<file path="src/rtl/load_store_unit.sv">
// Load/store sequencer in front of a big-endian, byte-addressed, 3-byte-word data memory.
// Adds byte loads (zero/sign-extended) and byte stores (read-modify-write) plus address range faults.
module load_store_unit #(
    parameter int MEM_BYTES  = 128,
    parameter int DATA_WIDTH = 24
) (
    input  logic                  Clock,
    input  logic                  ResetN,
    input  logic                  ReqValid,
    output logic                  ReqReady,
    input  logic                  ReqWrite,
    input  logic                  ReqByte,
    input  logic                  ReqSigned,
    input  logic [DATA_WIDTH-1:0] ReqAddress,
    input  logic [DATA_WIDTH-1:0] ReqWriteData,
    output logic                  RespValid,
    input  logic                  RespReady,
    output logic [DATA_WIDTH-1:0] RespData,
    output logic                  RespFault,
    output logic [DATA_WIDTH-1:0] MemAddress,
    output logic [DATA_WIDTH-1:0] MemWriteData,
    output logic                  MemWrite,
    output logic                  MemRead,
    input  logic [DATA_WIDTH-1:0] MemReadData
);

    typedef enum logic [2:0] {IDLE, LOAD, RMW_RD, STORE, RESP} state_t;

    localparam logic [DATA_WIDTH-1:0] MAX_ADDR = DATA_WIDTH'(MEM_BYTES - 3);

    state_t                state_q, state_d;
    logic                  byte_q, byte_d;
    logic                  sgn_q, sgn_d;
    logic                  fault_q, fault_d;
    logic [DATA_WIDTH-1:0] addr_q, addr_d;
    logic [DATA_WIDTH-1:0] wdata_q, wdata_d;
    logic [DATA_WIDTH-1:0] data_q, data_d;   // load result, or merged word during a byte store
    logic [7:0]            rd_byte;

    // Big-endian: the addressed byte is the most significant byte of the word.
    assign rd_byte = MemReadData[DATA_WIDTH-1 -: 8];

    always_ff @(posedge Clock or negedge ResetN) begin
        if (!ResetN) begin
            state_q <= IDLE;
            byte_q  <= 1'b0;
            sgn_q   <= 1'b0;
            fault_q <= 1'b0;
            addr_q  <= '0;
            wdata_q <= '0;
            data_q  <= '0;
        end else begin
            state_q <= state_d;
            byte_q  <= byte_d;
            sgn_q   <= sgn_d;
            fault_q <= fault_d;
            addr_q  <= addr_d;
            wdata_q <= wdata_d;
            data_q  <= data_d;
        end
    end

    always_comb begin
        state_d      = state_q;
        byte_d       = byte_q;
        sgn_d        = sgn_q;
        fault_d      = fault_q;
        addr_d       = addr_q;
        wdata_d      = wdata_q;
        data_d       = data_q;
        ReqReady     = 1'b0;
        RespValid    = 1'b0;
        RespData     = '0;
        RespFault    = 1'b0;
        MemAddress   = '0;
        MemWriteData = '0;
        MemWrite     = 1'b0;
        MemRead      = 1'b0;

        unique case (state_q)
            IDLE: begin
                // State is already IDLE while reset is held; keep ready low until release.
                ReqReady = ResetN;
                if (ReqValid) begin
                    byte_d  = ReqByte;
                    sgn_d   = ReqSigned;
                    addr_d  = ReqAddress;
                    wdata_d = ReqWriteData;
                    data_d  = '0;
                    fault_d = ReqAddress > MAX_ADDR;
                    if (ReqAddress > MAX_ADDR) state_d = RESP;
                    else if (!ReqWrite)        state_d = LOAD;
                    else if (ReqByte)          state_d = RMW_RD;
                    else                       state_d = STORE;
                end
            end
            LOAD: begin
                MemRead    = 1'b1;
                MemAddress = addr_q;
                if (!byte_q)    data_d = MemReadData;
                else if (sgn_q) data_d = {{(DATA_WIDTH-8){rd_byte[7]}}, rd_byte};
                else            data_d = {{(DATA_WIDTH-8){1'b0}}, rd_byte};
                state_d = RESP;
            end
            RMW_RD: begin
                MemRead    = 1'b1;
                MemAddress = addr_q;
                data_d     = {wdata_q[7:0], MemReadData[DATA_WIDTH-9:0]};
                state_d    = STORE;
            end
            STORE: begin
                MemWrite     = 1'b1;
                MemAddress   = addr_q;
                MemWriteData = byte_q ? data_q : wdata_q;
                data_d       = '0;
                state_d      = RESP;
            end
            RESP: begin
                RespValid = 1'b1;
                RespData  = data_q;
                RespFault = fault_q;
                if (RespReady) state_d = IDLE;
            end
            default: state_d = IDLE;
        endcase
    end

endmodule

</file>
<file path="config.mk">
export PLATFORM = asap7
export DESIGN_NAME = load_store_unit
export DESIGN_NICKNAME = d
export VERILOG_FILES = /design/src/rtl/load_store_unit.sv
export SDC_FILE = /design/constraint.sdc
export NUM_CORES = 1
export LEC_CHECK = 0
export BUFFER_PORTS_ARGS = -buffer_cell BUFx2_ASAP7_75t_R
export CELL_PAD_IN_SITES_DETAIL_PLACEMENT = 1
export CELL_PAD_IN_SITES_GLOBAL_PLACEMENT = 1
export CORE_MARGIN = 1.2
export CORE_UTILIZATION = 41
export CORNER = TC
export DETAILED_ROUTE_END_ITERATION = 8
export GPL_TIMING_DRIVEN = 0
export HOLD_SLACK_MARGIN = 10.0
export PLACE_DENSITY = 0.87
export SLEW_MARGIN = 20
export SYNTH_ARGS = -nofsm -noshare
export SYNTH_HDL_FRONTEND = slang
export SYNTH_SLANG_ARGS = --single-unit
</file>
<file path="constraint.sdc">
# times in ps, capacitances in fF
create_clock -name Clock -period 290 [get_ports Clock]
set_input_delay 29 -clock Clock [delete_from_list [all_inputs] [get_ports Clock]]
set_output_delay 29 -clock Clock [all_outputs]
set_load 2 [all_outputs]
</file>
# Word-level counts from Yosys, hierarchy flattened
# Cells that the tools add are included.
[totals] reg_bits=78 latchBits=0 ramBits=0 mem_bits_ro=0 inputBits=79 output_inout_bits=77 wordCells=41 mem_count=0
[classes] add_sub_neg=0 n_mul=0 n_div=0 n_lt_le_gt_ge=1 n_eq_ne=6 n_shift=0 n_mux=19 n_bitwise=0 n_reduce_logical=8
[op_table] cell="24-bit 2-to-1 mux" n=7
[op_table] cell="24-bit one-hot mux with 4 select lines" n=1
[op_table] cell="24-bit by 7-bit greater-than comparator with 1-bit output, second input constant" n=1
[op_table] cell="3-bit one-hot mux with 4 select lines" n=1
[op_table] cell="3-bit 2-to-1 mux" n=3
[op_table] cell="3-bit by 2-bit == test with 1-bit output, second input constant" n=2
[op_table] cell="1-bit 2-to-1 mux" n=6
[op_table] cell="2-bit AND reduction" n=3
[op_table] cell="2-bit != test, second input constant" n=2
[op_table] cell="4-bit nonzero test" n=1
[op_table] cell="2-bit OR reduction" n=2
[op_table] cell="3-bit by 1-bit == test with 1-bit output, second input constant" n=1
[op_table] cell="3-bit == test, second input constant" n=1
[op_table] cell="3-bit logical NOT" n=1
[op_table] cell="3-bit OR reduction" n=1
[op_table] cell="2-bit 2-to-1 mux" n=1

# Longest topological paths before layout
# Gate-level depths: netlist of the first run.
[depth] word_depth=5 mapped_depth=6 mapped_depth_nobuf=4

# Worst setup path before layout of the first run
# Ideal clock, no wire load.
[synth_path] path_kind="reg-to-output" start="register state_q[2]" end="output port RespData[10]" t_arrival_ps=213.2 required_ps=261.0 setup_slack_ps=47.8 stages_incl_launch_ff=6 n_path_buf=3 cell_sequence="DFFASRHQNx1 > BUFx3 > OR2x2 > BUFx3 > BUFx4f > NOR2x1"
[synth_between] elab_chain_cells=2
[synth_rtl] element="start, declared" line_no="31" source="state_t state_q, state_d;"
[synth_rtl] element="start signal, assigned" line_no="53" source="state_q <= state_d;"
[synth_rtl] element="3-bit == test" line_no="80" source="unique case (state_q)"
[synth_rtl] element="24-bit 2-to-1 mux" line_no="80"
[synth_rtl] element="end, declared" line_no="18" source="output logic [DATA_WIDTH-1:0] RespData,"
# No other way between the ends.

# Worst setup path after layout of the first run
[layout_path] start="register state_q[2]" end="output port MemWriteData[16]"
[layout_between] elab_chain_cells=2
[layout_rtl] element="3-bit by 2-bit == test with 1-bit output" line_no="80"
[layout_rtl] element="24-bit 2-to-1 mux" line_no="80"
[layout_rtl] element="end, declared" line_no="21" source="output logic [DATA_WIDTH-1:0] MemWriteData,"
# No other way between the ends.

==> results of run 1 <==
-- cells in the mapped netlist (5+ instances only) --
| master | count | area share [%] |
|---|---|---|
| AO22x1 | 8 | 1.6 |
| OA22x2 | 15 | 3.3 |
| BUFx6f | 6 | 1.3 |
| NAND2x1 | 27 | 3.6 |
| DFFASRHQNx1 | 78 | 45 |
| NOR2x1 | 90 | 12 |
| AO21x1 | 12 | 1.6 |
| AND3x1 | 5 | 0.67 |
| INVx1 | 36 | 2.4 |
| BUFx2 | 12 | 1.3 |
| BUFx3 | 11 | 1.5 |
| OA211x2 | 24 | 4.3 |
| AO221x1 | 9 | 2.0 |
| OA21x2 | 27 | 4.2 |
| AO21x2 | 50 | 7.8 |
| AND2x2 | 10 | 1.3 |
-- worst max path at each step --
stage / endpoint / slack [ps] / cells past startpoint / startpoint
2_1_floorplan: RespData[10] / 48 / 5 / state_q[2]
3_3_place_gp: ReqReady / -7 / 3 / ResetN
3_5_place_dp: MemWriteData[8] / 5 / 5 / state_q[2]
4_1_cts: MemWriteData[15] / -13 / 5 / state_q[2]
5_1_grt: MemWriteData[14] / -26 / 5 / state_q[2]
6_report: MemWriteData[16] / -19 / 5 / state_q[2]
-- flip-flops by register name (all words and copies together) (netlist names) --
signal / count
wdata_q: 24
addr_q: 24
fault_q: 1
data_q: 24
state_q: 3
sgn_q: 1
byte_q: 1
-- power by group through the flow --
| stage | sequential [mW] | clock, mW | combinational [mW] |
|---|---|---|---|
| after floorplan | 0.406 | 0 | 0.234 |
| final | 0.415 | 0.222 | 0.417 |
| after CTS | 0.407 | 0.218 | 0.388 |
| after detailed placement | 0.413 | 0 | 0.309 |
| after global routing | 0.418 | 0.232 | 0.432 |
| after global placement | 0.412 | 0 | 0.302 |
-- logic make-up after synthesis --
kind of cell    Yosys count
simple gates            151
compound gates          147
flops                    78
buf+inv                  74
other cells               1
-- repair_timing --
item,4_1_cts,5_1_grt
endpoints found under the setup margin,76,71
endpoints found under the hold margin,112,0
setup buffers,17,10
gates cloned,4,2
gates resized for setup,120,80
pin swaps,3,3
hold buffers,121,0
-- layout make-up --
type / instances / area, um2 / area share [%]
buffer: 32 / 4.72 / 4.54
tie: 78 / 3.41 / 3.28
clock inverter: 2 / 0.146 / 0.140
sequential: 78 / 29.6 / 28.4
inverter: 39 / 1.82 / 1.75
multi-input combinational: 299 / 32.2 / 30.9
timing repair buffer: 310 / 27.9 / 26.8
tap: 92 / 2.68 / 2.58
clock buffer: 14 / 1.65 / 1.58
-- metrics by stage --
| step | total power, mW | setup slack [ps] |
|---|---|---|
| CTS | 1.01 | -12.7 |
| global route | 1.08 | -26.1 |
| finish | 1.05 | -18.9 |
| global placement | 0.714 | -7.03 |
| detailed placement | 0.723 | 5.17 |
| floorplan | 0.640 | 47.8 |
-- critical path, stage by stage, from the launching register on --
cell and delay [ps]:
DFFASRHQNx1 69, BUFx6f 28, AND3x4 35, BUFx6f 23
OA211x2 37, BUFx6f 19
-- metal layers --
layer  part of all wire [%]  track usage (%)
M7                        0                0
M6                     0.12                0
M5                      3.5             3.16
M4                       11             4.61
M3                       53             28.1
M2                       32             24.4
==> flow_summary.ini, run 1 <==
[run_status]
status = finished with violations
violations = negative setup slack

[final_layout]
fillers = 1223
most-common-layout-cells = BUFx2, DFFASRHQNx1, TIEHIx1
finish.instance_area_um2 = 104
final_common_cell = BUFx2
n_antenna_cell = 0
fin_nets = 926
utilization_pct = 66.6
layout-drive-gt1-share_pct = 61.4
area_growth_pct = 58.7
final_cells = 944

[clock_tree]
cts_tree = done
htreeDepth = 3
cts_sinks = 78
clk_latency_ps = 65
root_buffer = BUFx4
cts_max_path_buffers = 2
path_clk_slew_ps = 25
numCtsBuffers = 9

[synth]
syn_avg_cell_area_um2 = 0.145
async_flop_share_pct = 100
synth_area_um2 = 65.6
synthAdderAreaFrac_pct = 0
synth_cells = 451
synth_seq_cells = 78
synthSimpleGateAreaFrac_pct = 20.8
synth-xor-area-share_pct = 0
yosysWarnings = 1
yosysSeqAreaShare_pct = 45.1
ys.flop_type = DFFASRHQNx1
synth_compound_gate_area_share_pct = 25.2
synth_cell_types = 32
synth_comb_area_leader = compound AO/OA/AOI/OAI gates

[grt]
grt_use_total_pct = 12.5
grt-ovfl-total = 0
grt_pass1_wl_um = 3520
grt_pass1_vias = 6146
grt_max_degree = 37

[setup_path]
critPathKind = reg2out
worstPathRequired_ps = 261
critPathMaxFanout = 5
r2r_cells = 8
r2r-start = state_q[0]
rrSetupSlack_ps = 10
startpoint_type = flip-flop
end_kind = output pin
crit_arrival_ps = 280
worstReg2RegEnd = data_q[4]

[place]
post-place-cells = 777
placed_area_um2 = 83.5
dp_hpwl_um = 1450
port_buffers = 155
gp_congestion = 0.569

[worst_hold_path]
holdPathStages = 3
hp-class = in2reg
whs_endpoint = state_q[0]
min-delay-start = ReqValid

[routing]
drt-m2-wl_um = 799
dr.first_iter.drc_count = 109
finalWirelength_um = 2480
post_drt_wl_per_cell_um = 2.63
vias = 6316
drc = 0
first_pass_iters = 4
dr_wl_m3_um = 1330
ant_nets = 0
via_per_inst = 6.69
dr_wl_m4_um = 262

[pwr]
internal-power_mw = 0.682
switchingPower_mw = 0.372
p_clk_share_pct = 21.1
power_density_nw_per_um2 = 10100
leakage_nw = 96.0
p_comb_share_pct = 39.5
seqPwrFrac_pct = 39.4
sw_frac_of_total_pct = 35.3
peakVddDrop_mv = 3.07

[timing]
hold_viol = 0
setup_viol = 49
max_slew.worst_pin.slew_ps = 94.8
drv_slew = 0
max_freq_ghz = 3.24
final.period_utilization_pct = 107
grt_setup_unrepaired = yes
setup_tns_ps = -679
finalCriticalPeriod_ps = 309
fin_hold_ws_ps = 13.2
finClkSkew_ps = 4.30
worst_slack_ps = -18.9
timing.slew.headroom_pct = 70.4

[die]
coreArea_um2 = 156
num_rows = 46
start_util_pct = 41.9
die_w_um = 15.0
die_h_um = 15.0
dieArea_um2 = 226
pin_count = 156

[run]
cap_violations = 0
(Power assumes the default switching activity.)
==> run 2, diff against run 1 <==
Settings changed: MAX_ROUTING_LAYER set to M5, SETUP_SLACK_MARGIN set to 40.0.
==> flow_summary.ini, run 2 (synthesis results as in run 1) <==
[routing]
vias = 6634
drt-m2-wl_um = 879
post_drt_wl_per_cell_um = 2.88
via_per_inst = 6.90
top_layer = M5
dr_wl_m3_um = 1480
ant_nets = 0
dr.first_iter.drc_count = 162
drc = 0
dr_wl_m4_um = 306
first_pass_iters = 4
finalWirelength_um = 2770

[final_layout]
fillers = 1207
area_growth_pct = 65.3
fin_nets = 943
final_common_cell = BUFx2
most-common-layout-cells = BUFx2, BUFx6f, DFFASRHQNx1, TIEHIx1, NOR2x1
utilization_pct = 69.4
final_cells = 961
n_antenna_cell = 0
layout-drive-gt1-share_pct = 62.7
largestRegisters = addr_q x24, data_q x24, wdata_q x24

[timing]
final.period_utilization_pct = 107
timing.slew.headroom_pct = 69.0
finalCriticalPeriod_ps = 309
setup_tns_ps = -744
max_slew.worst_pin.slew_ps = 99.2
worst_slack_ps = -19.1
max_freq_ghz = 3.23
finClkSkew_ps = 3.63
setup_viol = 73
drv_slew = 0
grt_setup_unrepaired = yes
hold_viol = 0

[die]
coreArea_um2 = 156
num_rows = 46
die_w_um = 15.0
die_h_um = 15.0
pin_count = 156
start_util_pct = 41.9
dieArea_um2 = 226

[pwr]
sw_frac_of_total_pct = 35.7
finalPower_mw = 1.07
p_clk_share_pct = 20.6
peakVddDrop_mv = 2.71
leakage_nw = 106
p_comb_share_pct = 40.2
seqPwrFrac_pct = 39.2
power_density_nw_per_um2 = 9860
switchingPower_mw = 0.381
internal-power_mw = 0.687

[place]
place_ws_ps = 5.13
gp_congestion = 0.619
port_buffers = 155
dp_hpwl_um = 1450
post-place-cells = 777

[setup_path]
rrSetupSlack_ps = 14
r2r-start = state_q[1]
critPathKind = reg2out
crit_top_cell = BUFx6f
crit_arrival_ps = 280
slowest_delay_ps = 63
critPathMaxFanout = 6
startpoint_type = flip-flop
end_kind = output pin
worstPathRequired_ps = 261
crit_chain = BUFx6f, NAND2x2, OR2x2, BUFx6f, BUFx12f, NOR2x1, BUFx3
r2r_cells = 9
worstReg2RegEnd = fault_q
slowest_stage = DFFASRHQNx1

[clock_tree]
cts_sinks = 78
htreeDepth = 3
clk_latency_ps = 64
root_buffer = BUFx4
path_clk_slew_ps = 24
cts_max_path_buffers = 2
cts_tree = done
numCtsBuffers = 9

[grt]
grt-ovfl-total = 0
grt_max_degree = 37
grt_pass1_wl_um = 3760
grt_use_total_pct = 17.6
grt_pass1_vias = 6276

[worst_hold_path]
whs_endpoint = state_q[0]
holdPathStages = 3
hp-class = in2reg
min-delay-start = ReqValid

[run_status]
status = finished with violations
violations = negative setup slack

[run]
cap_violations = 0
run 2: cell count changes in the layout (fill, tap and decap cells not counted), moves of 2 or more:
cell / previous run / this run
BUFx2: 213 / 210
BUFx12f: 10 / 20
AND4x2: 1 / 3
NOR2x1: 65 / 61
BUFx3: 55 / 47
BUFx4f: 0 / 5
NOR2x2: 25 / 29
AND4x1: 4 / 2
BUFx6f: 65 / 78
run 2: final cells by class:
| type | count | area [um2] | share of cell area, % |
|---|---|---|---|
| multi-input cells | 299 | 32.3 | 29.8 |
| repair buffers | 324 | 30.5 | 28.1 |
| clock buffers | 14 | 1.65 | 1.52 |
| well taps | 92 | 2.68 | 2.48 |
| tie cells | 78 | 3.41 | 3.15 |
| inverters | 39 | 1.84 | 1.70 |
| clock inverters | 2 | 0.146 | 0.135 |
| flip-flops and latches | 78 | 29.6 | 27.3 |
| plain buffers | 35 | 6.30 | 5.81 |
run 2: worst max path at each step:
stage,start,cells past startpoint,slack [ps],endpoint
global route,state_q[0],7,-28,RespData[14]
global placement,ResetN,3,-7,ReqReady
CTS,state_q[1],6,-12,MemWriteData[15]
finish,state_q[0],7,-19,RespData[14]
detailed placement,state_q[2],5,5,MemWriteData[8]
floorplan,state_q[2],5,48,RespData[10]
run 2: repair_timing:
item                                    in CTS  in global routing
resized for setup                          200                 63
endpoints found under the hold margin      112                  0
pin swaps                                    5                 10
setup buffers                               22                  7
endpoints found under the setup margin      77                152
hold buffers                               121                  0
gates cloned                                 6                 12
run 2: power by group through the flow:
stage          Sequential [mW]  Clock (mW)  Combinational [mW]
2_1_floorplan            0.406           0               0.234
3_3_place_gp             0.412           0               0.302
3_5_place_dp             0.413           0               0.309
4_1_cts                  0.412       0.218               0.384
5_1_grt                  0.421       0.231               0.442
6_report                 0.419       0.220               0.429
run 2: routing by layer:
metal,GRT usage [%],vias to the layer above
M1,-,2277
M2,26.4,3635
M3,30.6,629
M4,4.23,93
M5,4.07,0
M6,-,0
M7,-,-
run 2: through the flow:
step / hold WS, ps / cell area, um2
final: 15.5 / 108
after global routing: 14.4 / 108
after CTS: 12.6 / 104
after detailed placement: 39.3 / 83.5
after global placement: 56.8 / 82.9
after floorplan: 7.84 / 68.9
run 2: critical path, delay by kind of cell, from the launching register on:
| family | cells | cell delay, ps |
|---|---|---|
| DFF | 1 | 63 |
| and+or+nand+nor | 3 | 54 |
| buffers and inverters | 4 | 92 |
==> run 3, diff against run 2 <==
Settings changed: ABC_AREA set to 1, CELL_PAD_IN_SITES_DETAIL_PLACEMENT 1 to 2, CELL_PAD_IN_SITES_GLOBAL_PLACEMENT 1 to 2, CORE_UTILIZATION 41 to 33.
==> flow_summary.ini, run 3 <==
[setup_path]
slowest_delay_ps = 72
critPathKind = reg2out
worstPathRequired_ps = 261
r2r_cells = 9
end_kind = output pin
crit_arrival_ps = 285
critPathMaxFanout = 5
startpoint_type = flip-flop
crit_chain = BUFx3, AND3x4, BUFx4, AND2x2, BUFx6f
slowest_stage = DFFASRHQNx1

[run]
cap_violations = 0

[worst_hold_path]
holdPathStages = 4
hp-class = in2reg

[die]
die_h_um = 16.9
die_w_um = 16.9
start_util_pct = 33.5
num_rows = 53
coreArea_um2 = 206
pin_count = 156
dieArea_um2 = 285

[run_status]
violations = negative setup slack
status = finished with violations

[clock_tree]
numCtsBuffers = 9
htreeDepth = 3
cts_tree = done
cts_sinks = 78
path_clk_slew_ps = 28
clk_latency_ps = 65
cts_max_path_buffers = 2
root_buffer = BUFx4

[timing]
finClkSkew_ps = 4.17
finalCriticalPeriod_ps = 314
hold_viol = 0
final.period_utilization_pct = 108
max_freq_ghz = 3.19
timing.slew.headroom_pct = 76.7
grt_setup_unrepaired = yes
drv_slew = 0
max_slew.worst_pin.slew_ps = 74.6
setup_tns_ps = -1585
worst_slack_ps = -23.8
setup_viol = 121

[routing]
drc = 0
dr.first_iter.drc_count = 113
finalWirelength_um = 3590
via_per_inst = 6.78
first_pass_iters = 4
post_drt_wl_per_cell_um = 3.30
vias = 7380
ant_nets = 0

[final_layout]
final_common_cell = BUFx2
most-common-layout-cells = BUFx2, BUFx6f, AO21x1
area_growth_pct = 79.1
layout-drive-gt1-share_pct = 55.1
n_antenna_cell = 0
largestRegisters = addr_q x24, data_q x24, wdata_q x24
utilization_pct = 60.1
fin_nets = 1057

[pwr]
leakage_nw = 135
peakVddDrop_mv = 4.09
power_density_nw_per_um2 = 15300
finalPower_mw = 1.90

[synth]
synth_area_um2 = 69.2
netlist_top_cells_area = DFFASRHQNx1, NOR2x1, AO21x1
ys.flop_type = DFFASRHQNx1
synth.most_common_cell = NOR2x1
yosysSeqAreaShare_pct = 42.7
synth_seq_cells = 78
synth_top_area_share_pct = 42.7
synth_cell_types = 24
yosysWarnings = 1
synth_cells = 530
synth_common_cells = NOR2x1, AO21x1, DFFASRHQNx1
async_flop_share_pct = 100
synth_top_cell_by_area = DFFASRHQNx1
syn_avg_cell_area_um2 = 0.131

[grt]
grt_max_degree = 36
grt_pass1_vias = 7011
grt_use_total_pct = 16.4
grt_pass1_wl_um = 4370
grt-ovfl-total = 0

[place]
dp_hpwl_um = 1670
port_buffers = 155
gp_congestion = 0.578
run 3: changes by cell type in the layout (fill, tap and decap cells not counted), moves of 23 or more:
cell,change
NAND2x1,+31
AO21x2,-50
OA21x2,-26
AO21x1,+87
OA211x2,-24
AND2x4,+31
NOR2x2,+23
BUFx6f,+23
run 3: timing repair:
item,4_1_cts,5_1_grt
resized for setup,333,94
endpoints found under the setup margin,93,155
cloned,10,10
hold buffers,140,2
pin swaps,42,19
setup buffers,23,18
endpoints found under the hold margin,153,3
run 3: per-stage QoR:
step | instance area, um2 | instances | hold WS, ps | setup WS (ps)
2_1_floorplan | 72.6 | 607 | 7.84 | 48.9
3_3_place_gp | 86.9 | 868 | 53.9 | -4.81
3_5_place_dp | 87.6 | 870 | 34.2 | -2.97
4_1_cts | 116 | 1058 | 10.2 | -15.5
5_1_grt | 124 | 1088 | 10.2 | -31.8
6_report | 124 | 1088 | 12.8 | -23.8
run 3: cell type report:
cell class              count  area (um2)
repair buffers            359        37.3
inverters                  44        2.17
tie cells                  78        3.41
clock buffers              11        1.30
well taps                 106        3.09
multi-input cells         370        39.5
flip-flops and latches     78        29.6
clock inverters             4       0.365
plain buffers              37        7.13
repair inverters            1       0.102
fillers                  1421        82.4
run 3: cells by family (layout without fill, tap and decap cells):
group,Yosys count,count (layout),synth area share (%)
AO/OA/AOI/OAI,129,129,18.5
other,1,78,0.0632
buffers and inverters,81,456,7.61
AND/OR/NAND/NOR,241,241,31.0
flip-flops,78,78,42.7
run 3: critical path, delay by kind of cell, from the launching register on:
family	cells	cell delay, ps
buffers and inverters	3	83
AND/OR/NAND/NOR	2	59
flip-flops	1	72
run 3: final timing paths:
| path | startpoint | end | slack (ps) |
|---|---|---|---|
| max | state_q[2] | MemWriteData[8] | -24 |
| min | ReqAddress[0] | addr_q[0] | 13 |
| min reg2reg | data_q[15] | data_q[15] | 80 |
| min in group asynchronous | ResetN | wdata_q[22] | 22 |
| max in group asynchronous | ResetN | data_q[4] | 225 |
| max reg2reg | state_q[1] | byte_q | -16 |
run 3: routing by layer:
metal,vias up,GRT usage [%],wire length (um)
M7,-,-,0
M6,0,-,0
M5,0,2.58,100
M3,523,30.0,2010
M1,2500,-,-
M4,105,3.47,285
M2,4252,24.4,1190
run 3: power by group:
| group | internal, mW | switching [mW] | total (mW) | leakage, nW |
|---|---|---|---|---|
| clock network | 0.0892 | 0.129 | 0.218 | 2.05 |
| logic | 0.592 | 0.520 | 1.11 | 121 |
| registers | 0.424 | 0.142 | 0.566 | 12.5 |
| total | 1.11 | 0.790 | 1.90 | 135 |
